[config.mk]
export PLATFORM = ihp-sg13g2
export DESIGN_NAME = regfile_wb_arbiter_flat
export DESIGN_NICKNAME = d
export VERILOG_FILES = /design/src/rtl/regfile_wb_arbiter_pkg.sv /design/src/rtl/regfile_wb_arbiter_if.sv /design/src/rtl/regfile_wb_arbiter_wb_fifo.sv /design/src/rtl/regfile_wb_arbiter.sv /design/src/flat_wrapper.sv
export SDC_FILE = /design/constraint.sdc
export NUM_CORES = 1
export LEC_CHECK = 0
export ABC_AREA = 1
export BUFFER_PORTS_ARGS = -buffer_cell sg13g2_buf_2
export CORE_MARGIN = 20
export CORE_UTILIZATION = 40
export DETAILED_ROUTE_END_ITERATION = 10
export PLACE_DENSITY = 0.56
export SLEW_MARGIN = 20
export SYNTH_ARGS = -nofsm -noshare
export SYNTH_HDL_FRONTEND = slang
export SYNTH_SLANG_ARGS = --single-unit
[constraint.sdc]
create_clock -name clk -period 1.5 [get_ports clk]
set_input_delay 0 -clock clk [delete_from_list [all_inputs] [get_ports clk]]
set_output_delay 0 -clock clk [all_outputs]
set_load 0.05 [all_outputs]
[src/rtl/regfile_wb_arbiter_pkg.sv]
// Shared RV32 register-file types for the writeback arbiter slice.
package rv32_pkg;
    localparam int XLEN = 32;

    typedef logic [4:0] reg_addr_t;

    localparam reg_addr_t REG_ZERO = 5'd0;

    typedef struct packed {
        reg_addr_t       rd;
        logic [XLEN-1:0] data;
    } wb_entry_t;
endpackage

[src/rtl/regfile_wb_arbiter_if.sv]
// Core-side bundle of the writeback arbiter: writeback, long-latency return, decode and regfile port.
interface regfile_wb_arbiter_if;
    import rv32_pkg::*;

    logic            wb_valid;
    reg_addr_t       wb_rd;
    logic [XLEN-1:0] wb_data;
    logic            lat_alloc_valid;
    reg_addr_t       lat_alloc_rd;
    logic            lat_alloc_ok;
    logic            lat_valid;
    logic            lat_ready;
    reg_addr_t       lat_rd;
    logic [XLEN-1:0] lat_data;
    reg_addr_t       rs1_addr;
    reg_addr_t       rs2_addr;
    logic            rs1_used;
    logic            rs2_used;
    logic            core_stall;
    logic            reg_we;
    reg_addr_t       rd_addr;
    logic [XLEN-1:0] rd_wdata;

    modport master (
        output wb_valid, wb_rd, wb_data, lat_alloc_valid, lat_alloc_rd,
               lat_valid, lat_rd, lat_data, rs1_addr, rs2_addr, rs1_used, rs2_used,
        input  lat_alloc_ok, lat_ready, core_stall, reg_we, rd_addr, rd_wdata
    );

    modport slave (
        input  wb_valid, wb_rd, wb_data, lat_alloc_valid, lat_alloc_rd,
               lat_valid, lat_rd, lat_data, rs1_addr, rs2_addr, rs1_used, rs2_used,
        output lat_alloc_ok, lat_ready, core_stall, reg_we, rd_addr, rd_wdata
    );
endinterface

[src/rtl/regfile_wb_arbiter_wb_fifo.sv]
// Synchronous FIFO of pending secondary writebacks; storage is not reset, only the pointers.
module wb_fifo
    import rv32_pkg::*;
#(
    parameter int DEPTH = 4
) (
    input  logic      clk,
    input  logic      rst_n,
    input  logic      i_push,
    input  wb_entry_t i_push_data,
    input  logic      i_pop,
    output wb_entry_t o_head,
    output logic      o_full,
    output logic      o_empty
);
    localparam int AW = $clog2(DEPTH);
    localparam int CW = AW + 1;

    wb_entry_t         r_mem [DEPTH];
    logic [AW-1:0]     r_wr_ptr;
    logic [AW-1:0]     r_rd_ptr;
    logic [CW-1:0]     r_count;
    logic              w_push;
    logic              w_pop;

    assign o_full  = (r_count == CW'(DEPTH));
    assign o_empty = (r_count == '0);
    assign w_push  = i_push & ~o_full;
    assign w_pop   = i_pop & ~o_empty;
    assign o_head  = r_mem[r_rd_ptr];

    // DEPTH is a power of two, so pointers wrap by natural overflow
    always_ff @(posedge clk or negedge rst_n) begin
        if (!rst_n) begin
            r_wr_ptr <= '0;
            r_rd_ptr <= '0;
            r_count  <= '0;
        end else begin
            if (w_push) r_wr_ptr <= r_wr_ptr + AW'(1);
            if (w_pop)  r_rd_ptr <= r_rd_ptr + AW'(1);
            case ({w_push, w_pop})
                2'b10:   r_count <= r_count + CW'(1);
                2'b01:   r_count <= r_count - CW'(1);
                default: r_count <= r_count;
            endcase
        end
    end

    always_ff @(posedge clk) begin
        if (w_push) r_mem[r_wr_ptr] <= i_push_data;
    end
endmodule

[src/rtl/regfile_wb_arbiter.sv]
// Arbitrates the register-file write port between core writeback (priority) and a buffered
// long-latency return path, with a busy scoreboard driving the core stall.
module regfile_wb_arbiter
    import rv32_pkg::*;
#(
    parameter int FIFO_DEPTH = 4,
    parameter int MAX_WAIT   = 8
) (
    input  logic                 clk,
    input  logic                 rst_n,
    regfile_wb_arbiter_if.slave  bus
);
    localparam int WW = $clog2(MAX_WAIT + 1);

    logic          r_run;
    logic [31:0]   r_busy;
    logic [WW-1:0] r_wait;
    logic [31:0]   w_busy_nxt;
    wb_entry_t     w_head;
    wb_entry_t     w_push_data;
    logic          w_full;
    logic          w_empty;
    logic          w_push;
    logic          w_pop;
    logic          w_alloc_set;
    logic          w_hz;
    logic          w_force;

    function automatic logic rs_hazard(input reg_addr_t rs, input logic used,
                                       input logic [31:0] busy, input logic head_now,
                                       input reg_addr_t head_rd);
        return used & (rs != REG_ZERO) & busy[rs] & ~(head_now & (head_rd == rs));
    endfunction

    assign bus.lat_ready = r_run & ~w_full;
    assign w_push        = bus.lat_valid & bus.lat_ready;
    assign w_push_data   = '{rd: bus.lat_rd, data: bus.lat_data};
    assign w_pop         = r_run & ~bus.wb_valid & ~w_empty;

    wb_fifo #(.DEPTH(FIFO_DEPTH)) u_fifo (
        .clk         (clk),
        .rst_n       (rst_n),
        .i_push      (w_push),
        .i_push_data (w_push_data),
        .i_pop       (w_pop),
        .o_head      (w_head),
        .o_full      (w_full),
        .o_empty     (w_empty)
    );

    always_comb begin
        bus.reg_we   = 1'b0;
        bus.rd_addr  = REG_ZERO;
        bus.rd_wdata = '0;
        if (r_run && bus.wb_valid) begin
            bus.reg_we   = (bus.wb_rd != REG_ZERO);
            bus.rd_addr  = bus.wb_rd;
            bus.rd_wdata = bus.wb_data;
        end else if (w_pop) begin
            bus.reg_we   = (w_head.rd != REG_ZERO);
            bus.rd_addr  = w_head.rd;
            bus.rd_wdata = w_head.data;
        end
    end

    assign bus.lat_alloc_ok = r_run & ((bus.lat_alloc_rd == REG_ZERO) | ~r_busy[bus.lat_alloc_rd]);
    assign w_alloc_set      = bus.lat_alloc_valid & bus.lat_alloc_ok & (bus.lat_alloc_rd != REG_ZERO);

    // Clear first so a same-cycle reservation of the retiring register survives
    always_comb begin
        w_busy_nxt = r_busy;
        if (w_pop)       w_busy_nxt[w_head.rd]          = 1'b0;
        if (w_alloc_set) w_busy_nxt[bus.lat_alloc_rd]   = 1'b1;
        w_busy_nxt[0] = 1'b0;
    end

    // Head exclusion uses FIFO occupancy rather than wb_valid, keeping stall free of a loop through the core
    assign w_hz = rs_hazard(bus.rs1_addr, bus.rs1_used, r_busy, ~w_empty, w_head.rd)
                | rs_hazard(bus.rs2_addr, bus.rs2_used, r_busy, ~w_empty, w_head.rd);
    assign w_force        = (r_wait == WW'(MAX_WAIT));
    assign bus.core_stall = ~r_run | w_hz | w_force;

    always_ff @(posedge clk or negedge rst_n) begin
        if (!rst_n) begin
            r_run  <= 1'b0;
            r_busy <= '0;
            r_wait <= '0;
        end else begin
            r_run  <= 1'b1;
            r_busy <= w_busy_nxt;
            if (w_empty || w_pop)
                r_wait <= '0;
            else if (bus.wb_valid && !w_force)
                r_wait <= r_wait + WW'(1);
        end
    end
endmodule

[src/flat_wrapper.sv]
// flat-port wrapper written by rule: the top's interface ports become plain ports
module regfile_wb_arbiter_flat import rv32_pkg::*;
#(
    parameter int FIFO_DEPTH = 4,
    parameter int MAX_WAIT   = 8
)
  (clk, rst_n, bus_wb_valid, bus_wb_rd, bus_wb_data, bus_lat_alloc_valid, bus_lat_alloc_rd, bus_lat_valid, bus_lat_rd, bus_lat_data, bus_rs1_addr, bus_rs2_addr, bus_rs1_used, bus_rs2_used, bus_lat_alloc_ok, bus_lat_ready, bus_core_stall, bus_reg_we, bus_rd_addr, bus_rd_wdata);
  regfile_wb_arbiter_if bus_i ();
  input  logic clk;
  input  logic rst_n;
  input wire logic [$bits(bus_i.wb_valid)-1:0] bus_wb_valid;
  input wire logic [$bits(bus_i.wb_rd)-1:0] bus_wb_rd;
  input wire logic [$bits(bus_i.wb_data)-1:0] bus_wb_data;
  input wire logic [$bits(bus_i.lat_alloc_valid)-1:0] bus_lat_alloc_valid;
  input wire logic [$bits(bus_i.lat_alloc_rd)-1:0] bus_lat_alloc_rd;
  input wire logic [$bits(bus_i.lat_valid)-1:0] bus_lat_valid;
  input wire logic [$bits(bus_i.lat_rd)-1:0] bus_lat_rd;
  input wire logic [$bits(bus_i.lat_data)-1:0] bus_lat_data;
  input wire logic [$bits(bus_i.rs1_addr)-1:0] bus_rs1_addr;
  input wire logic [$bits(bus_i.rs2_addr)-1:0] bus_rs2_addr;
  input wire logic [$bits(bus_i.rs1_used)-1:0] bus_rs1_used;
  input wire logic [$bits(bus_i.rs2_used)-1:0] bus_rs2_used;
  output wire logic [$bits(bus_i.lat_alloc_ok)-1:0] bus_lat_alloc_ok;
  output wire logic [$bits(bus_i.lat_ready)-1:0] bus_lat_ready;
  output wire logic [$bits(bus_i.core_stall)-1:0] bus_core_stall;
  output wire logic [$bits(bus_i.reg_we)-1:0] bus_reg_we;
  output wire logic [$bits(bus_i.rd_addr)-1:0] bus_rd_addr;
  output wire logic [$bits(bus_i.rd_wdata)-1:0] bus_rd_wdata;
  assign bus_i.wb_valid = bus_wb_valid;
  assign bus_i.wb_rd = bus_wb_rd;
  assign bus_i.wb_data = bus_wb_data;
  assign bus_i.lat_alloc_valid = bus_lat_alloc_valid;
  assign bus_i.lat_alloc_rd = bus_lat_alloc_rd;
  assign bus_i.lat_valid = bus_lat_valid;
  assign bus_i.lat_rd = bus_lat_rd;
  assign bus_i.lat_data = bus_lat_data;
  assign bus_i.rs1_addr = bus_rs1_addr;
  assign bus_i.rs2_addr = bus_rs2_addr;
  assign bus_i.rs1_used = bus_rs1_used;
  assign bus_i.rs2_used = bus_rs2_used;
  assign bus_lat_alloc_ok = bus_i.lat_alloc_ok;
  assign bus_lat_ready = bus_i.lat_ready;
  assign bus_core_stall = bus_i.core_stall;
  assign bus_reg_we = bus_i.reg_we;
  assign bus_rd_addr = bus_i.rd_addr;
  assign bus_rd_wdata = bus_i.rd_wdata;
  regfile_wb_arbiter #(.FIFO_DEPTH(FIFO_DEPTH), .MAX_WAIT(MAX_WAIT)) u_core (.clk(clk), .rst_n(rst_n), .bus(bus_i));
endmodule
[ihp-sg13g2_excerpts/config.mk]
# From ihp-sg13g2/config.mk (excerpt)
# A value set with ?= is a default, which the design's own settings replace.
export DONT_USE_CELLS += \
sg13g2_lgcp_1 \
sg13g2_sighold \
sg13g2_slgcp_1 \
sg13g2_dfrbp_2
export IO_PLACER_V ?= Metal2
export IO_PLACER_H ?= Metal3
export CORE_MARGIN ?= 17.5
export PLACE_DENSITY ?= 0.65
export MIN_ROUTING_LAYER    ?= Metal2
export MAX_ROUTING_LAYER    ?= Metal5
[ihp-sg13g2_excerpts/tech.lef]
# From ihp-sg13g2/lef/sg13g2_tech.lef (excerpt)
LAYER Metal2
  TYPE ROUTING ;
  DIRECTION VERTICAL ;
  PITCH 0.48 ;
  WIDTH 0.20 ;
END Metal2
LAYER Metal3
  TYPE ROUTING ;
  DIRECTION HORIZONTAL ;
  PITCH 0.42 ;
  WIDTH 0.20 ;
END Metal3
LAYER Metal4
  TYPE ROUTING ;
  DIRECTION VERTICAL ;
  PITCH 0.48 ;
  WIDTH 0.20 ;
END Metal4
LAYER Metal5
  TYPE ROUTING ;
  DIRECTION HORIZONTAL ;
  PITCH 0.42 ;
  WIDTH 0.20 ;
END Metal5
# From ihp-sg13g2/lef/sg13g2_stdcell.lef (excerpt)
SITE CoreSite
  CLASS CORE ;
  SIZE 0.48 BY 3.78 ;
END CoreSite
[ihp-sg13g2_excerpts/setRC.tcl]
# From ihp-sg13g2/setRC.tcl (excerpt)
# Resistance in kohm and capacitance in pF, per um of wire. Final timing uses extracted values instead.
set_layer_rc -layer Metal2 -resistance 2.53519E-03 -capacitance 1.69121E-04
set_layer_rc -layer Metal3 -resistance 1.54329E-03 -capacitance 1.82832E-04
set_layer_rc -layer Metal4 -resistance 6.31424E-04 -capacitance 1.66454E-04
set_layer_rc -layer Metal5 -resistance 6.84051E-04 -capacitance 8.57431E-05
set_wire_rc -signal -resistance 2.07259E-03 -capacitance 1.73072E-04
set_wire_rc -clock -resistance 2.48603E-03 -capacitance 1.44812E-04
[ihp-sg13g2_excerpts/cells.lib]
/* An excerpt, not the whole library; the values are those that the flow read. It holds, for a
   selection of cell families, the type with the most instances after synthesis of the first run. It
   also covers part of the worst setup path after layout of the first run. Some of that path's arcs
   have their delay table, with only the index points near the path's slews and loads. Of an arc's
   conditions, only those that set its delay on the path are kept. Further tables are examples, with
   their first few index points only. Other cells, attributes and tables are omitted. */
/* ihp-sg13g2/lib/sg13g2_stdcell_typ_1p20V_25C.lib */
library (sg13g2_stdcell_typ_1p20V_25C) {
  delay_model : table_lookup;
  capacitive_load_unit (1,pf);
  leakage_power_unit : "1pW";
  time_unit : "1ns";
  voltage_unit : "1V";
  nom_temperature : 25;
  nom_voltage : 1.2;
  operating_conditions (sg13g2_stdcell_typ_1p20V_25C) {
    process : 1;
    temperature : 25;
    voltage : 1.2;
  }
  power_lut_template (POWER_7x7ds1) {
    variable_1 : input_transition_time;
    variable_2 : total_output_net_capacitance;
  }
  lu_table_template (TIMING_DELAY_7x7ds1) {
    variable_1 : input_net_transition;
    variable_2 : total_output_net_capacitance;
  }
  power_lut_template (passive_POWER_7x1ds1) {
    variable_1 : input_transition_time;
  }
  cell (sg13g2_dfrbpq_1) {
    area : 48.9888;
    cell_leakage_power : 510.516;
    pin (Q) {
      direction : "output";
      function : "IQ";
      max_capacitance : 0.3;
    }
    pin (CLK) {
      direction : "input";
      capacitance : 0.00276968;
      rise_capacitance : 0.00296935;
      fall_capacitance : 0.00253673;
      internal_power () {
        rise_power (passive_POWER_7x1ds1) {
          index_1 ("0.0186, 0.0966, 0.174");
          values ( \
            "0.0110468, 0.0106605, 0.0106869" \
          );
        }
      }
    }
    pin (D) {
      direction : "input";
      capacitance : 0.00141962;
      rise_capacitance : 0.00140953;
      fall_capacitance : 0.00142972;
    }
    pin (RESET_B) {
      direction : "input";
      capacitance : 0.00508666;
      rise_capacitance : 0.00509659;
      fall_capacitance : 0.00507838;
    }
    ff (IQ,IQN) {
      clear : "RESET_B'";
      clocked_on : "CLK";
      next_state : "D";
    }
  }
  cell (sg13g2_dfrbpq_2) {
    area : 50.8032;
    pin (Q) {
      direction : "output";
      function : "IQ";
      max_capacitance : 0.6;
      timing () {
        related_pin : "CLK";
        timing_sense : non_unate;
        timing_type : rising_edge;
        cell_fall (TIMING_DELAY_7x7ds1) {
          index_1 ("0.0186, 0.0966, 0.174");
          index_2 ("0.001, 0.0468, 0.078");
          values ( \
            "0.166796, 0.229169, 0.264228", \
            "0.204373, 0.266674, 0.301771", \
            "0.229688, 0.291984, 0.327085" \
          );
        }
      }
    }
    pin (CLK) {
      direction : "input";
      capacitance : 0.00277906;
      rise_capacitance : 0.00297907;
      fall_capacitance : 0.00254571;
    }
    pin (D) {
      direction : "input";
      capacitance : 0.00142328;
      rise_capacitance : 0.00141333;
      fall_capacitance : 0.00143324;
    }
    pin (RESET_B) {
      direction : "input";
      capacitance : 0.00513072;
      rise_capacitance : 0.00514108;
      fall_capacitance : 0.00512209;
    }
    ff (IQ,IQN) {
      clear : "RESET_B'";
      clocked_on : "CLK";
      next_state : "D";
    }
  }
  cell (sg13g2_inv_1) {
    area : 5.4432;
    cell_leakage_power : 63.0032;
    pin (Y) {
      direction : "output";
      function : "!(A)";
      max_capacitance : 0.3;
    }
    pin (A) {
      direction : "input";
      capacitance : 0.00286745;
      rise_capacitance : 0.0029192;
      fall_capacitance : 0.00281571;
    }
  }
  cell (sg13g2_nand2_1) {
    area : 7.2576;
    cell_leakage_power : 81.2456;
    pin (Y) {
      direction : "output";
      function : "!(A*B)";
      max_capacitance : 0.3;
    }
    pin (A) {
      direction : "input";
      capacitance : 0.00288593;
      rise_capacitance : 0.00292764;
      fall_capacitance : 0.00284422;
    }
    pin (B) {
      direction : "input";
      capacitance : 0.00297812;
      rise_capacitance : 0.00309603;
      fall_capacitance : 0.0028602;
    }
  }
  cell (sg13g2_nand3_1) {
    area : 9.072;
    pin (Y) {
      direction : "output";
      function : "!(A*B*C)";
      max_capacitance : 0.3;
      timing () {
        related_pin : "B";
        timing_sense : negative_unate;
        timing_type : combinational;
        cell_fall (TIMING_DELAY_7x7ds1) {
          index_1 ("0.0186, 0.0966");
          index_2 ("0.001, 0.0234, 0.039");
          values ( \
            "0.0533148, 0.188643, 0.281644", \
            "0.0793009, 0.223065, 0.316535" \
          );
        }
      }
    }
    pin (A) {
      direction : "input";
      capacitance : 0.00287977;
      rise_capacitance : 0.00291574;
      fall_capacitance : 0.0028438;
    }
    pin (B) {
      direction : "input";
      capacitance : 0.00300949;
      rise_capacitance : 0.00311491;
      fall_capacitance : 0.00290407;
    }
    pin (C) {
      direction : "input";
      capacitance : 0.00297917;
      rise_capacitance : 0.00310025;
      fall_capacitance : 0.00285809;
    }
  }
  cell (sg13g2_nor2_1) {
    area : 7.2576;
    pin (Y) {
      direction : "output";
      function : "!(A+B)";
      max_capacitance : 0.3;
      timing () {
        related_pin : "B";
        timing_sense : negative_unate;
        timing_type : combinational;
        cell_rise (TIMING_DELAY_7x7ds1) {
          index_1 ("0.0186, 0.0966");
          index_2 ("0.001, 0.0234");
          values ( \
            "0.0354437, 0.167884", \
            "0.0583183, 0.203188" \
          );
        }
      }
    }
    pin (A) {
      direction : "input";
      capacitance : 0.00304068;
      rise_capacitance : 0.00301218;
      fall_capacitance : 0.00306918;
    }
    pin (B) {
      direction : "input";
      capacitance : 0.00291906;
      rise_capacitance : 0.00299277;
      fall_capacitance : 0.00284534;
    }
  }
  cell (sg13g2_o21ai_1) {
    area : 9.072;
    cell_leakage_power : 126.64;
    pin (Y) {
      direction : "output";
      function : "!((A1+A2)*B1)";
      max_capacitance : 0.3;
      timing () {
        related_pin : "A2";
        timing_sense : negative_unate;
        timing_type : combinational;
        cell_rise (TIMING_DELAY_7x7ds1) {
          index_1 ("0.0186, 0.0966, 0.174");
          index_2 ("0.001, 0.0234");
          values ( \
            "0.0584838, 0.216364", \
            "0.0878974, 0.251992", \
            "0.108542, 0.286795" \
          );
        }
      }
      internal_power () {
        related_pin : "B1";
        rise_power (POWER_7x7ds1) {
          index_1 ("0.0186, 0.0966, 0.174");
          index_2 ("0.001, 0.0234");
          values ( \
            "0.00172614, 0.00224959", \
            "0.00156982, 0.00200902", \
            "0.00172095, 0.00186158" \
          );
        }
      }
    }
    pin (A1) {
      direction : "input";
      capacitance : 0.00337155;
      rise_capacitance : 0.00346418;
      fall_capacitance : 0.00327892;
    }
    pin (A2) {
      direction : "input";
      capacitance : 0.0033406;
      rise_capacitance : 0.00352754;
      fall_capacitance : 0.00315366;
    }
    pin (B1) {
      direction : "input";
      capacitance : 0.00320963;
      rise_capacitance : 0.00329962;
      fall_capacitance : 0.00311964;
    }
  }
  cell (sg13g2_xnor2_1) {
    area : 14.5152;
    pin (Y) {
      direction : "output";
      function : "!(A^B)";
      max_capacitance : 0.3;
      timing () {
        related_pin : "B";
        timing_sense : positive_unate;
        timing_type : combinational;
        when : "A";
        cell_fall (TIMING_DELAY_7x7ds1) {
          index_1 ("0.0186, 0.0966, 0.174");
          index_2 ("0.001, 0.0234");
          values ( \
            "0.0719399, 0.16319", \
            "0.103958, 0.197621", \
            "0.124748, 0.219568" \
          );
        }
      }
    }
    pin (A) {
      direction : "input";
      capacitance : 0.00562179;
      rise_capacitance : 0.00565498;
      fall_capacitance : 0.0055886;
    }
    pin (B) {
      direction : "input";
      capacitance : 0.00508831;
      rise_capacitance : 0.00510961;
      fall_capacitance : 0.00506701;
    }
  }
}
# The excerpt's cells in the synthesized netlist of the first run

Cells by type:

| cell type        | number | area (µm²) |
|---|---|---|
| nand2_1          | 305    | 2213.6 |
| o21ai_1          | 296    | 2685.3 |
| dfrbpq_1         | 191    | 9356.9 |
| inv_1            | 187    | 1017.9 |
| nand3_1          | 130    | 1179.4 |
| nor2_1           | 36     | 261.3 |
| xnor2_1          | 12     | 174.2 |
| other types (21) | 239    | 2514.6 |
| all cells        | 1396   | 19403.1 |

# Worst setup path after layout of the first run, arc by arc

Loads are pin plus wire capacitance. Wire resistance can move a delay away from a plain table lookup.

Path kind: register -> output
Clock arrival at the launching flip-flop: 0.3671 ns

Arc by arc:

| cell type | arc      | edges        | input wire delay (ns) | input transition (ns) | load capacitance (pF) | arc delay (ns) | arrival at the output (ns) |
|---|---|---|---|---|---|---|---|
| dfrbpq_2  | CLK -> Q | rise -> fall | 0.0000                | 0.0273                | 0.0187                | 0.1950         | 0.5621 |
| buf_8     | A -> X   | fall -> fall | 0.0002                | 0.0414                | 0.0247                | 0.0822         | 0.6445 |
| buf_8     | A -> X   | fall -> fall | 0.0003                | 0.0251                | 0.0080                | 0.0686         | 0.7134 |
| o21ai_1   | A2 -> Y  | fall -> rise | 0.0001                | 0.0189                | 0.0078                | 0.1068         | 0.8203 |
| nand2_2   | B -> Y   | rise -> fall | 0.0001                | 0.1092                | 0.0302                | 0.1327         | 0.9530 |
| buf_2     | A -> X   | fall -> fall | 0.0010                | 0.1104                | 0.0062                | 0.1087         | 1.0628 |
| xnor2_1   | B -> Y   | fall -> fall | 0.0001                | 0.0260                | 0.0036                | 0.0856         | 1.1484 |
| nor2_1    | B -> Y   | fall -> rise | 0.0000                | 0.0430                | 0.0036                | 0.0586         | 1.2071 |
| nand3_1   | B -> Y   | rise -> fall | 0.0000                | 0.0516                | 0.0041                | 0.0834         | 1.2904 |
| nand2_1   | B -> Y   | fall -> rise | 0.0000                | 0.0686                | 0.0045                | 0.0546         | 1.3450 |
| nand3_1   | A -> Y   | rise -> fall | 0.0000                | 0.0404                | 0.0104                | 0.1096         | 1.4546 |
| buf_8     | A -> X   | fall -> fall | 0.0001                | 0.1077                | 0.0540                | 0.1224         | 1.5771 |

Arrival: 1.5781 ns
Required time: 1.5000 ns
Setup slack: -0.0781 ns

==> impl_table.tex, run 1 <==
\begin{tabular}{lr}
\hline
Metric & Value \\
\hline
\multicolumn{2}{l}{\textbf{Timing}} \\
\quad RSZ-0062 raised after global routing & yes \\
\quad Pins over their fanout limit & 1 \\
\quad Max-slew headroom at the worst pin & about nine tenths \\
\quad Worst hold slack & 0.07424 ns \\
\quad Min setup slack post-route & -0.07812 ns \\
\quad Final worst-path cycle share & 105.2\% \\
\quad Final critical delay including setup and external delays & around 1.6 ns \\
\quad Maximum clock skew at final layout & around 0.0077 ns \\
\quad Final Setup Violations & 12 \\
\quad Number of slew-limit violations in the final report & 0 \\
\quad Slew of the pin with the lowest slew margin & a little under 0.3 ns \\
\quad Max frequency & around 0.63 GHz \\
\quad Final Hold Fails & 0 \\
\multicolumn{2}{l}{\textbf{Pwr}} \\
\quad Design internal power & 16.50 mW \\
\quad Share of total power in the clock network & a little over 20\% \\
\quad Design Power & about 23 mW \\
\quad LEAKAGE & approximately 1500 nW \\
\quad Net load switching power & 6.587 mW \\
\quad Reg power frac & approximately 48\% \\
\quad Peak ir drop on the vdd network & about 25 mV \\
\quad Total power density per cell area & 902.5 mW/mm2 \\
\quad Portion of total power attributed to combinational logic & approximately a third \\
\quad Switching share of power & 28.53\% \\
\multicolumn{2}{l}{\textbf{Global routing}} \\
\quad Initial antenna violation count & 0 \\
\quad Global-route wire length before repair & around 67 mm \\
\quad Largest net degree at the start of global routing & 17 \\
\quad Total track usage & 8.376\% \\
\quad Number of global-route vias before repair & 10220 \\
\quad Total global routing overflow & 0 \\
\multicolumn{2}{l}{\textbf{Route}} \\
\quad Sum of routed wire length over all layers & approximately 44 mm \\
\quad Length of routed Metal4 wiring & 1.176 mm \\
\quad DR WL Metal3 & 18.86 mm \\
\quad Number of vias per cell after detailed routing & 5.418 \\
\quad Wire length the detailed router placed on Metal2 & roughly 24 mm \\
\quad Average routed wire per standard cell & around 23 um \\
\quad Post-route DRC & 0 \\
\quad ANT nets after route & 0 \\
\quad Number of DRC markers after the initial detailed-route iteration & 462 \\
\quad Count of TritonRoute iterations in the first routing pass & 4 \\
\quad Vias after detailed routing & just over 10000 \\
\multicolumn{2}{l}{\textbf{Setup path}} \\
\quad Reg-to-reg startpoint & u\_core.u\_fifo.r\_rd\_ptr[0] \\
\quad Critical Path End Type & primary output \\
\quad Maximum fanout count along the critical path & 5 \\
\quad Number of cells traversed by the worst register-to-register path & 10 \\
\quad Setup Crit Path Kind & reg -> out \\
\quad Startpoint of the worst setup timing path & u\_core.u\_fifo.r\_rd\_ptr[0] \\
\quad Endpoint of the worst-slack reg-to-reg timing path & u\_core.r\_busy[21] \\
\quad Reg2Reg Setup Slack & 0.11 ns \\
\quad Data arrival time at the worst-slack endpoint & around 1.6 ns \\
\quad Critical Path Source Type & register \\
\quad Worst setup endpoint & bus\_core\_stall \\
\quad Critical Path RT & around 1.5 ns \\
\multicolumn{2}{l}{\textbf{Floorplan}} \\
\quad Number of cell rows & 57 \\
\quad Initial standard-cell utilization of the core & 40.96\% \\
\quad Io pins & roughly 140 \\
\quad Area inside the core boundary & around 0.047 mm2 \\
\quad Num tapcells & 0 \\
\quad Die Area & 0.06773 mm2 \\
\quad Width of the chip & between 200 and 300 um \\
\quad Floorplan die height & roughly 260 um \\
\multicolumn{2}{l}{\textbf{Yosys}} \\
\quad Sequential-to-total area share from yosys stat & around 48\% \\
\quad Synthesized area divided by synthesized cell count & approximately 14 um2 \\
\quad Synth warn & 1 \\
\quad Number of flip-flops and latches in the synthesized netlist & between 150 and 200 \\
\quad Synthesized instance count & between 1000 and 1500 \\
\quad Unique cell type count in the Yosys netlist & 28 \\
\quad Dominant register cell in the synthesized netlist & dfrbpq\_1 \\
\quad Summed instance area of the synthesized netlist & between 0.015 and 0.02 mm2 \\
\multicolumn{2}{l}{\textbf{Place}} \\
\quad Port Buffers & approximately 140 \\
\quad Half-perimeter wire length after placement & around 34 mm \\
\quad Placer congestion estimate & 0.5407 \\
\quad Placement-stage worst setup slack & between 0.06 and 0.07 ns \\
\quad Placed standard-cell area & approximately 0.022 mm2 \\
\multicolumn{2}{l}{\textbf{Finish}} \\
\quad Share of final-layout standard cells stronger than drive strength 1 & 17.24\% \\
\quad Most common library cell in the layout ignoring fill and taps & nand2\_1 \\
\quad Number of nets in the finished design & 1976 \\
\quad Leading cell types in the layout, fill and taps excluded & nand2\_1, o21ai\_1, inv\_1 \\
\quad Diode count & 0 \\
\quad Area added between synthesis and finish & 31.82\% \\
\quad Fillers & 2767 \\
\quad Final std cell area, no fill & approximately 0.026 mm2 \\
\multicolumn{2}{l}{\textbf{Clock tree}} \\
\quad CTS buffer count & 49 \\
\quad Clock tree from TritonCTS & done \\
\quad Clock root buffer master & buf\_8 \\
\quad Number of H-tree branching levels & 5 \\
\quad CTS Sinks & about 190 \\
\quad Clk pin slew, worst setup/hold paths & about 0.030 ns \\
\quad Bufs on Longest Clock Path & 3 \\
\quad Latest clock arrival within the worst-skew pair & approximately 0.37 ns \\
\multicolumn{2}{l}{\textbf{Status}} \\
\quad Outcome & complete, but fails checks \\
\quad Failing checks & max-fanout violations, negative setup slack \\
\multicolumn{2}{l}{\textbf{Flow run}} \\
\quad Max-cap violations & 0 \\
\multicolumn{2}{l}{\textbf{Min path}} \\
\quad Worst min path class & in -> reg \\
\hline
\end{tabular}
## how the worst min path moves through the flow
stage,startpoint,to,slack [ns],cells past startpoint
after floorplan,rst_n,u_core.r_busy[10],0.1,0
after global placement,rst_n,u_core.r_busy[21],0.22,1
after detailed placement,rst_n,u_core.r_busy[21],0.22,1
after CTS,bus_lat_alloc_rd[1],u_core.r_busy[3],0.04,5
after global routing,bus_lat_alloc_rd[0],u_core.r_busy[1],0.07,6
final,bus_lat_alloc_rd[1],u_core.r_busy[3],0.07,5
## timing repair
item / CTS / global route
setup endpoints to repair: 36 / 53
hold buffers: 46 / 0
gates resized for setup: 95 / 81
setup buffers: 11 / 19
hold endpoints to repair: 185 / 0
pin swaps: 19 / 48
## cell type report
cell class,count,area (um2),area share [%]
clock inverters,1,5.443,0.02128
inverters,195,1116,4.363
clock buffers,49,1504,5.881
repair buffers,369,4465,17.46
tie cells,149,1081,4.228
flip-flops and latches,191,9368,36.62
multi-input cells,925,8038,31.43
## cells in the mapped netlist (9+ instances only)
master,n,area share [%]
inv_1,187,5.2
nor2_1,36,1.3
nor2_2,10,0.56
buf_2,12,0.56
nor2b_1,13,0.61
nand3_1,130,6.1
buf_4,23,1.7
dfrbpq_1,191,48
buf_1,41,1.5
nand2b_1,9,0.42
o21ai_1,296,14
xnor2_1,12,0.90
nand2_2,13,0.73
nand2_1,305,11
a21oi_1,74,3.5
nor3_1,12,0.56
## state kept, by name, summed over array words and instances, names as in the netlist
signal	count
u_core.r_busy	31
u_core.r_run	1
u_core.r_wait	4
u_core.u_fifo.r_count	3
u_core.u_fifo.r_mem	148
u_core.u_fifo.r_rd_ptr	2
u_core.u_fifo.r_wr_ptr	2
## metrics by stage
stage / std cells / setup TNS (ns) / util [%]
2_1_floorplan: 1544 / 0 / -
3_3_place_gp: 1752 / 0 / 46.50
3_5_place_dp: 1753 / 0 / 46.52
4_1_cts: 1860 / -0.2326 / 52.46
5_1_grt: 1879 / -2.722 / 54.00
6_report: 1879 / -0.2773 / 54.00
## critical path, cell delays in order (launching register included)
cell and delay (ns):
dfrbpq_2 0.19, buf_8 0.08, buf_8 0.07, o21ai_1 0.11
nand2_2 0.13, buf_2 0.11, xnor2_1 0.09, nor2_1 0.06
nand3_1 0.08, nand2_1 0.05, nand3_1 0.11, buf_8 0.12
## kinds of logic after synthesis
logic type / count (synthesis) / share of synthesized area [%]
AO/OA/AOI/OAI: 375 / 17.60
XOR/XNOR: 13 / 0.9725
buffers and inverters: 279 / 10.74
flip-flops: 191 / 48.22
other: 1 / 0.03740
AND/OR/NAND/NOR: 537 / 22.42
## per-layer routing
layer	global-route usage [%]	up-vias	share of wire (%)
Metal5	0	-	0.075
Metal2	20.82	4509	54
Metal4	0.1465	2	2.7
Metal3	13.33	180	43
Metal1	-	5489	-
## power by group through the flow
stage	Combinational (mW)	Sequential, mW	Clock [mW]
floorplan	4.25	10.7	0
global placement	5.69	11.0	0
detailed placement	5.78	11.1	0
CTS	6.45	11.0	4.83
global route	8.09	11.2	5.06
finish	7.30	11.0	4.76
(Power assumes the default switching activity.)
==> inputs of run 2 (changes only) <==
- CELL_PAD_IN_SITES_DETAIL_PLACEMENT: not set -> 0
- CELL_PAD_IN_SITES_GLOBAL_PLACEMENT: not set -> 1
- PLACE_DENSITY: 0.56 -> not set
- PLACE_DENSITY_LB_ADDON: not set -> 0.1
- clock period: 1.5 -> 2 ns (I/O delays scaled with it)
==> run 2 against run 1 <==
The flow finishes with violations (max-fanout violations); largest cell class unchanged; critical endpoint is now bus_rd_wdata[9]; first-iteration DRC count down 24%; register-to-register slack better by 0.21 ns; critical path depth down 2.
==> impl_table.tex, run 2 (synthesis gave the netlist of run 1 again) <==
\begin{tabular}{lr}
\hline
Metric & Value \\
\hline
\multicolumn{2}{l}{\textbf{Status}} \\
\quad Outcome & complete, but fails checks \\
\quad Failing checks & max-fanout violations \\
\multicolumn{2}{l}{\textbf{Timing}} \\
\quad Number of slew-limit violations in the final report & 0 (unchanged) \\
\quad Final Setup Violations & 0 (-12) \\
\quad Worst hold slack & 0.1954 ns (+0.1212 ns) \\
\quad Final worst-path cycle share & approximately nine tenths \\
\quad Max-slew headroom at the worst pin & 85.87\% (-2.3 points) \\
\quad Final critical delay including setup and external delays & between 1.5 and 2 ns \\
\quad Maximum clock skew at final layout & 0.005883 ns (-0.001815 ns) \\
\quad Pins over their fanout limit & 1 (unchanged) \\
\quad Max frequency & $\sim$0.55 GHz \\
\quad Min setup slack post-route & 0.1874 ns (+0.2655 ns) \\
\quad RSZ-0062 raised after global routing & no \\
\quad Sum of negative setup slack & 0 ns (+0.2773 ns) \\
\quad Final Hold Fails & 0 (unchanged) \\
\quad Slew of the pin with the lowest slew margin & 0.3542 ns (+0.05803 ns) \\
\multicolumn{2}{l}{\textbf{Place}} \\
\quad Placed standard-cell area & 0.02171 mm2 (-1.5\%) \\
\quad Placer congestion estimate & 0.5560 (+2.8\%) \\
\quad Placed Instances & 1728 (-1.4\%) \\
\quad Port Buffers & 136 (unchanged) \\
\quad Half-perimeter wire length after placement & 33.93 mm (about the same) \\
\quad Placement-stage worst setup slack & 0.2854 ns (+0.2170 ns) \\
\multicolumn{2}{l}{\textbf{Route}} \\
\quad Vias after detailed routing & 10020 (-1.6\%) \\
\quad Number of DRC markers after the initial detailed-route iteration & 349 (-24\%) \\
\quad Sum of routed wire length over all layers & 43.70 mm (-0.22\%) \\
\quad Average routed wire per standard cell & 23.89 um (+2.5\%) \\
\quad Post-route DRC & 0 (unchanged) \\
\quad Count of TritonRoute iterations in the first routing pass & 4 (unchanged) \\
\quad ANT nets after route & 0 (unchanged) \\
\quad Number of vias per cell after detailed routing & 5.478 (+1.1\%) \\
\multicolumn{2}{l}{\textbf{Setup path}} \\
\quad Data arrival time at the worst-slack endpoint & 1.81 ns (+0.23 ns) \\
\quad Maximum fanout count along the critical path & 8 (+3) \\
\quad Setup Crit Path Kind & reg -> out \\
\quad Critical Path End Type & primary output \\
\quad Critical Path Source Type & register \\
\quad Critical Path RT & 2.00 ns (+0.50 ns) \\
\multicolumn{2}{l}{\textbf{Pwr}} \\
\quad Portion of total power attributed to combinational logic & 26.8\% (-4.8 points) \\
\quad Reg power frac & 51.0\% (+3.3 points) \\
\quad Share of total power in the clock network & 22.2\% (+1.6 points) \\
\quad Total power density per cell area & 670.3 mW/mm2 (-26\%) \\
\quad Net load switching power & 4.712 mW (-28\%) \\
\quad Switching share of power & 29.22\% (+0.69 points) \\
\quad Peak ir drop on the vdd network & 11.23 mV (-54\%) \\
\quad Design internal power & 11.41 mW (-31\%) \\
\quad Design Power & 16.12 mW (-30\%) \\
\quad LEAKAGE & 1569 nW (+3.1\%) \\
\multicolumn{2}{l}{\textbf{Finish}} \\
\quad Number of flip-flops under the largest register name & 148 (unchanged) \\
\quad Number of nets in the finished design & 1926 (-2.5\%) \\
\quad Biggest register & u\_core.u\_fifo.r\_mem \\
\quad Share of final-layout standard cells stronger than drive strength 1 & 13.01\% (-4.2 points) \\
\quad Diode count & 0 (unchanged) \\
\quad Leading cell types in the layout, fill and taps excluded & nand2\_1, o21ai\_1, dfrbpq\_1 \\
\quad Post-route non-filler standard cell count & 1829 (-2.7\%) \\
\quad Area added between synthesis and finish & 23.97\% \\
\quad Most common library cell in the layout ignoring fill and taps & nand2\_1 \\
\quad Final std cell area, no fill & 0.02405 mm2 (-6.0\%) \\
\quad Final core utilization & 50.78\% (-3.2 points) \\
\quad Registers with the highest flip-flop counts & u\_core.u\_fifo.r\_mem (148), u\_core.r\_busy (31), u\_core.r\_wait (4) \\
\multicolumn{2}{l}{\textbf{Floorplan}} \\
\quad Area inside the core boundary & 0.04737 mm2 (unchanged) \\
\quad Io pins & 137 (unchanged) \\
\quad Initial standard-cell utilization of the core & 40.96\% (unchanged) \\
\quad Floorplan die height & 260.2 um (unchanged) \\
\quad Width of the chip & 260.2 um (unchanged) \\
\quad Num tapcells & 0 (unchanged) \\
\quad Number of cell rows & 57 (unchanged) \\
\quad Die Area & 0.06773 mm2 (unchanged) \\
\multicolumn{2}{l}{\textbf{Clock tree}} \\
\quad CTS Sinks & 191 (unchanged) \\
\quad Clk pin slew, worst setup/hold paths & 0.03 ns (about the same) \\
\quad Clock tree from TritonCTS & done \\
\quad Number of H-tree branching levels & 5 (unchanged) \\
\quad CTS buffer count & 49 (unchanged) \\
\quad Clock root buffer master & buf\_8 \\
\quad Bufs on Longest Clock Path & 3 (unchanged) \\
\quad Latest clock arrival within the worst-skew pair & 0.37 ns (about the same) \\
\multicolumn{2}{l}{\textbf{Global routing}} \\
\quad Total track usage & 8.492\% (+0.12 points) \\
\quad Initial antenna violation count & 0 (unchanged) \\
\quad Total global routing overflow & 0 (unchanged) \\
\quad Largest net degree at the start of global routing & 17 (unchanged) \\
\quad Global-route wire length before repair & 67.95 mm (+1.0\%) \\
\quad Number of global-route vias before repair & 10340 (+1.2\%) \\
\multicolumn{2}{l}{\textbf{Min path}} \\
\quad Worst min path class & in -> async \\
\multicolumn{2}{l}{\textbf{Flow run}} \\
\quad Max-cap violations & 0 (unchanged) \\
\hline
\end{tabular}
[run 2: cell count changes in the layout (fill, tap and decap cells not counted), moves of 5 or more]
cell / change
buf_4: -41
buf_8: -32
buf_2: +17
buf_1: +11
buf_16: -8
a21oi_1: +6
a21oi_2: -6
dfrbpq_1: +6
dfrbpq_2: -6
nor3_1: +5
nor3_2: -5
[run 2: critical path, stage by stage, from the launching register on]
cell and delay, ns:
dfrbpq_1 0.26, buf_2 0.16, buf_2 0.16, buf_1 0.17, buf_1 0.19, a21oi_1 0.09, o21ai_1 0.06, nand3_1 0.11
o21ai_1 0.07, buf_2 0.17
[run 2: power by group through the flow]
stage | sequential [mW] | clock, mW | combinational (mW)
6_report | 8.22 | 3.58 | 4.32
3_5_place_dp | 8.27 | 0 | 4.23
5_1_grt | 8.36 | 3.80 | 4.91
3_3_place_gp | 8.27 | 0 | 4.16
4_1_cts | 8.23 | 3.64 | 4.31
2_1_floorplan | 8.01 | 0 | 3.19
[run 2: what timing repair did]
action	CTS	global route
setup endpoints to repair	1	22
pin swaps	0	1
resized for setup	1	7
hold endpoints to repair	185	0
setup buffers	0	2
hold buffers	49	0
[run 2: final timing paths]
kind / from / endpoint / slack, ns / cells after the start
worst max register to register: u_core.r_run / u_core.u_fifo.r_mem[3][30] / 0.32 / 8
worst min register to register: u_core.u_fifo.r_mem[2][36] / u_core.u_fifo.r_mem[2][36] / 0.29 / 2
max in group asynchronous: rst_n / u_core.r_run / 1.25 / 4
min in group clk: bus_lat_data[15] / u_core.u_fifo.r_mem[3][15] / 0.24 / 4
worst min-delay path: rst_n / u_core.r_busy[18] / 0.20 / 2
worst max-delay path: u_core.u_fifo.r_rd_ptr[0] / bus_rd_wdata[9] / 0.19 / 9
[run 2: area by class of cell]
cell class              count  area [um2]
flip-flops and latches    191        9357
clock inverters             1       5.443
multi-input cells         925        7958
clock buffers              49        1504
repair buffers            319        3035
fillers                  2887       23310
tie cells                 149        1081
inverters                 195        1112
[run 2: metal layers]
layer	GRT usage, %	vias to the layer above	wire length, um
Metal1	-	5383	-
Metal2	21.40	4494	23900
Metal3	13.40	143	18860
Metal4	0	0	942
Metal5	0	-	0
==> inputs of run 3 (changes only) <==
- CAP_MARGIN: not set -> 20
- SYNTH_HIERARCHICAL: not set -> 1
==> run 3 against run 2 <==
The run still ends with max-fanout violations unresolved; setup slack got worse by 0.056 ns; non-clock buffer count up 12; combinational power is 3% higher; clock skew increased by 0.011 ns; maximum frequency is 3.0% lower; die area increased by 2.9%; flip-flop and latch count stayed put; clock power hardly changed; routed wire length grew 2.4%; final cell count is 3.6% lower; first-iteration DRC count grew 8.3%; critical endpoint is now bus_core_stall; largest power group unchanged.
==> impl_table.tex, run 3 <==
\begin{tabular}{lr}
\hline
Metric & Value \\
\hline
\multicolumn{2}{l}{\textbf{Status}} \\
\quad Outcome & complete, but fails checks \\
\quad Failing checks & max-fanout violations \\
\multicolumn{2}{l}{\textbf{Clock tree}} \\
\quad Number of H-tree branching levels & 5 (unchanged) \\
\quad Clock tree from TritonCTS & done \\
\quad CTS Sinks & 191 (unchanged) \\
\quad CTS buffer count & 49 (unchanged) \\
\quad Clock root buffer master & buf\_8 \\
\quad Bufs on Longest Clock Path & 3 (unchanged) \\
\quad Clk pin slew, worst setup/hold paths & 0.03 ns (about the same) \\
\quad Latest clock arrival within the worst-skew pair & 0.38 ns (about the same) \\
\multicolumn{2}{l}{\textbf{Timing}} \\
\quad Number of slew-limit violations in the final report & 0 (unchanged) \\
\quad Pins over their fanout limit & 1 (unchanged) \\
\quad Slew of the pin with the lowest slew margin & 0.4656 ns (+0.1114 ns) \\
\quad Max-slew headroom at the worst pin & 81.43\% (-4.4 points) \\
\quad Maximum clock skew at final layout & 0.01722 ns (+0.01134 ns) \\
\quad Final critical delay including setup and external delays & 1.869 ns (+0.05599 ns) \\
\quad Sum of negative setup slack & 0 ns (unchanged) \\
\quad RSZ-0062 raised after global routing & yes \\
\quad Final Setup Violations & 0 (unchanged) \\
\quad Final worst-path cycle share & 93.43\% (+2.8 points) \\
\quad Max frequency & 0.5352 GHz (-3.0\%) \\
\quad Final Hold Fails & 0 (unchanged) \\
\multicolumn{2}{l}{\textbf{Min path}} \\
\quad Worst min path class & in -> reg \\
\quad Startpoint of the lowest-slack hold path & bus\_lat\_data[13] \\
\quad Hold depth & 4 \\
\quad Sink of the worst hold path & u\_core/u\_fifo/r\_mem[2][13] \\
\multicolumn{2}{l}{\textbf{Finish}} \\
\quad Registers with the highest flip-flop counts & u\_core/u\_fifo/r\_mem (148), u\_core/r\_busy (31), u\_core/r\_wait (4) \\
\quad Leading cell types in the layout, fill and taps excluded & nand2\_1, o21ai\_1, dfrbpq\_1 \\
\quad Area added between synthesis and finish & 18.95\% \\
\quad Biggest register & u\_core/u\_fifo/r\_mem \\
\quad Most common library cell in the layout ignoring fill and taps & nand2\_1 \\
\quad Number of flip-flops under the largest register name & 148 (unchanged) \\
\quad Number of nets in the finished design & 1861 (-3.4\%) \\
\quad Final std cell area, no fill & 0.02386 mm2 (-0.79\%) \\
\quad Post-route non-filler standard cell count & 1764 (-3.6\%) \\
\quad Share of final-layout standard cells stronger than drive strength 1 & 15.70\% (+2.7 points) \\
\quad Diode count & 0 (unchanged) \\
\quad Fillers & 3015 (+4.4\%) \\
\multicolumn{2}{l}{\textbf{Place}} \\
\quad Port Buffers & 136 (unchanged) \\
\quad Half-perimeter wire length after placement & 34.94 mm (+3.0\%) \\
\quad Placer congestion estimate & 0.5190 (-6.7\%) \\
\quad Placed Instances & 1657 (-4.1\%) \\
\quad Placed standard-cell area & 0.02144 mm2 (-1.2\%) \\
\multicolumn{2}{l}{\textbf{Yosys}} \\
\quad Dominant register cell in the synthesized netlist & dfrbpq\_1 \\
\quad Fraction of post-synthesis cell area in the top cell type by area & 46.64\% (-1.6 points) \\
\quad Number of flip-flops and latches in the synthesized netlist & 191 (unchanged) \\
\quad Ranking of synthesized cells by area & dfrbpq\_1, nand2\_1, o21ai\_1 \\
\quad Synth warn & 5 (+4) \\
\quad Summed instance area of the synthesized netlist & 0.02006 mm2 (+3.4\%) \\
\quad Synthesized area divided by synthesized cell count & 15.12 um2 (+8.8\%) \\
\quad Unique cell type count in the Yosys netlist & 32 (+14\%) \\
\quad Most frequent cell after synthesis & nand2\_1 \\
\quad Largest area contributor in the synthesized netlist & dfrbpq\_1 \\
\quad Sequential-to-total area share from yosys stat & 46.64\% (-1.6 points) \\
\quad Synthesized instance count & 1327 (-4.9\%) \\
\quad Most frequent cells after synthesis & nand2\_1, o21ai\_1, dfrbpq\_1 \\
\multicolumn{2}{l}{\textbf{Global routing}} \\
\quad Grt Metal2 use & 19.41\% (-2.0 points) \\
\quad Initial antenna violation count & 0 (unchanged) \\
\quad Most congested layer reported by global routing & Metal2 \\
\quad Largest net degree at the start of global routing & 17 (unchanged) \\
\quad Metal3 Usage GRT & 14.60\% (+1.2 points) \\
\quad Total track usage & 8.421\% (-0.072 points) \\
\quad Global-route wire length before repair & 68.42 mm (+0.69\%) \\
\quad Total global routing overflow & 0 (unchanged) \\
\quad Metal4 Use GR & 0.1497\% (+0.15 points) \\
\quad Number of global-route vias before repair & 10230 (-1.0\%) \\
\multicolumn{2}{l}{\textbf{Setup path}} \\
\quad Critical Path Source Type & register \\
\quad Number of cells traversed by the worst register-to-register path & 12 (+4) \\
\quad Master of the slowest instance on the critical path & dfrbpq\_1 \\
\quad Endpoint of the worst-slack reg-to-reg timing path & u\_core/u\_fifo/r\_mem[1][34] \\
\quad Reg-to-reg startpoint & u\_core/u\_fifo/r\_count[0] \\
\quad Setup Crit Path Kind & reg -> out \\
\quad Most used cell, CP & nand2\_1 \\
\quad Data arrival time at the worst-slack endpoint & 1.87 ns (+0.06 ns) \\
\quad Critical Path End Type & primary output \\
\quad Cells along the critical path & inv\_1 > buf\_2 > nand2\_1 > a22oi\_1 > buf\_1 > nand2\_1 > o21ai\_1 > a21oi\_1 > a21oi\_1 > nand2\_1 > nor2b\_1 > nor2\_1 > nand2\_1 > buf\_4 \\
\quad Peak per-stage delay on the critical path & 0.21 ns (-0.05 ns) \\
\quad Reg2Reg Setup Slack & 0.33 ns (about the same) \\
\quad Critical Path RT & 2.00 ns (about the same) \\
\quad Maximum fanout count along the critical path & 8 (unchanged) \\
\multicolumn{2}{l}{\textbf{Route}} \\
\quad Number of vias per cell after detailed routing & 5.562 (+1.5\%) \\
\quad Vias after detailed routing & 9812 (-2.1\%) \\
\quad Post-route DRC & 0 (unchanged) \\
\quad Sum of routed wire length over all layers & 44.73 mm (+2.4\%) \\
\quad ANT nets after route & 0 (unchanged) \\
\quad Number of DRC markers after the initial detailed-route iteration & 378 (+8.3\%) \\
\quad Count of TritonRoute iterations in the first routing pass & 4 (unchanged) \\
\quad Average routed wire per standard cell & 25.36 um (+6.1\%) \\
\multicolumn{2}{l}{\textbf{Floorplan}} \\
\quad Area inside the core boundary & 0.04904 mm2 (+3.5\%) \\
\quad Io pins & 137 (unchanged) \\
\quad Width of the chip & 264.0 um (+1.4\%) \\
\quad Initial standard-cell utilization of the core & 40.91\% (-0.054 points) \\
\quad Floorplan die height & 264.0 um (+1.4\%) \\
\quad Die Area & 0.06967 mm2 (+2.9\%) \\
\quad Number of cell rows & 58 (+1.8\%) \\
\quad Num tapcells & 0 (unchanged) \\
\multicolumn{2}{l}{\textbf{Pwr}} \\
\quad Design Power & 16.39 mW (+1.6\%) \\
\quad LEAKAGE & 1691 nW (+7.8\%) \\
\quad Total power density per cell area & 686.7 mW/mm2 (+2.5\%) \\
\quad Peak ir drop on the vdd network & 48.44 mV (+330\%) \\
\multicolumn{2}{l}{\textbf{Flow run}} \\
\quad Max-cap violations & 0 (unchanged) \\
\hline
\end{tabular}
==> run 3: worst max-delay path by stage <==
| stage | slack (ns) | to | start | cells past startpoint |
|---|---|---|---|---|
| global placement | 0.25 | u_core/u_fifo/r_mem[0][24] | u_core/u_fifo/r_count[1] | 11 |
| CTS | 0.001 | bus_core_stall | u_core/u_fifo/r_rd_ptr[1] | 10 |
| finish | 0.13 | bus_core_stall | u_core/u_fifo/r_rd_ptr[0] | 14 |
| floorplan | 0.48 | u_core/u_fifo/r_mem[3][10] | u_core/u_fifo/r_count[1] | 13 |
| global route | -0.04 | bus_core_stall | u_core/u_fifo/r_rd_ptr[0] | 14 |
| detailed placement | 0.21 | u_core/u_fifo/r_mem[0][30] | u_core/u_fifo/r_count[1] | 11 |
==> run 3: power by group <==
| part | switching, mW | internal, mW |
|---|---|---|
| clock | 1.20 | 2.38 |
| combinational | 2.85 | 1.63 |
| sequential | 0.757 | 7.58 |
==> run 3: layout make-up <==
type                    count  area, um2  area share [%]
repair buffers            331       3170           13.28
tie cells                 149       1081           4.532
clock buffers              49       1504           6.303
inverters                 122      684.0           2.866
flip-flops and latches    191       9357           39.21
multi-input cells         921       8061           33.78
clock inverters             1      5.443         0.02281
==> run 3: per-layer routing <==
layer / up-vias / routed length (um)
Metal4: 0 / 1083
Metal3: 139 / 21260
Metal2: 4411 / 22390
Metal1: 5262 / -
Metal5: - / 0
==> run 3: what timing repair did <==
action,4_1_cts,5_1_grt
hold buffers,49,1
pin swaps,1,3
endpoints found under the setup margin,2,25
setup buffers,1,6
gates resized for setup,1,8
endpoints found under the hold margin,185,1
==> run 3: stage by stage <==
| step | utilization (%) | hold WS (ns) | setup slack, ns |
|---|---|---|---|
| after CTS | 48.45 | 0.002411 | 0.001104 |
| after floorplan | - | 0.09701 | 0.4799 |
| after detailed placement | 43.73 | 0.2396 | 0.2066 |
| after global routing | 48.66 | 0.1927 | -0.04448 |
| final | 48.66 | 0.2398 | 0.1314 |
| after global placement | 43.73 | 0.2359 | 0.2500 |
==> run 3: critical path: cells and delay by family (launching register included) <==
| kind | cells | cell delay, ns |
|---|---|---|
| buffers and inverters | 4 | 0.58 |
| AND/OR/NAND/NOR | 6 | 0.40 |
| AO/OA/AOI/OAI | 4 | 0.31 |
| flip-flops | 1 | 0.21 |
==> run 3: kinds of logic (layout without fill, tap and decap cells) <==
family                    count (synthesis)  after routing  synth area share [%]
DFF                                     191            191                 46.64
muxes                                     1              1               0.09045
and+or+nand+nor                         513            513                 21.02
xor gates and xnor gates                  8              8                0.5789
other                                     2            149               0.07236
buffers and inverters                   213            503                 13.11
AOI/OAI and AO/OA                       399            399                 18.49
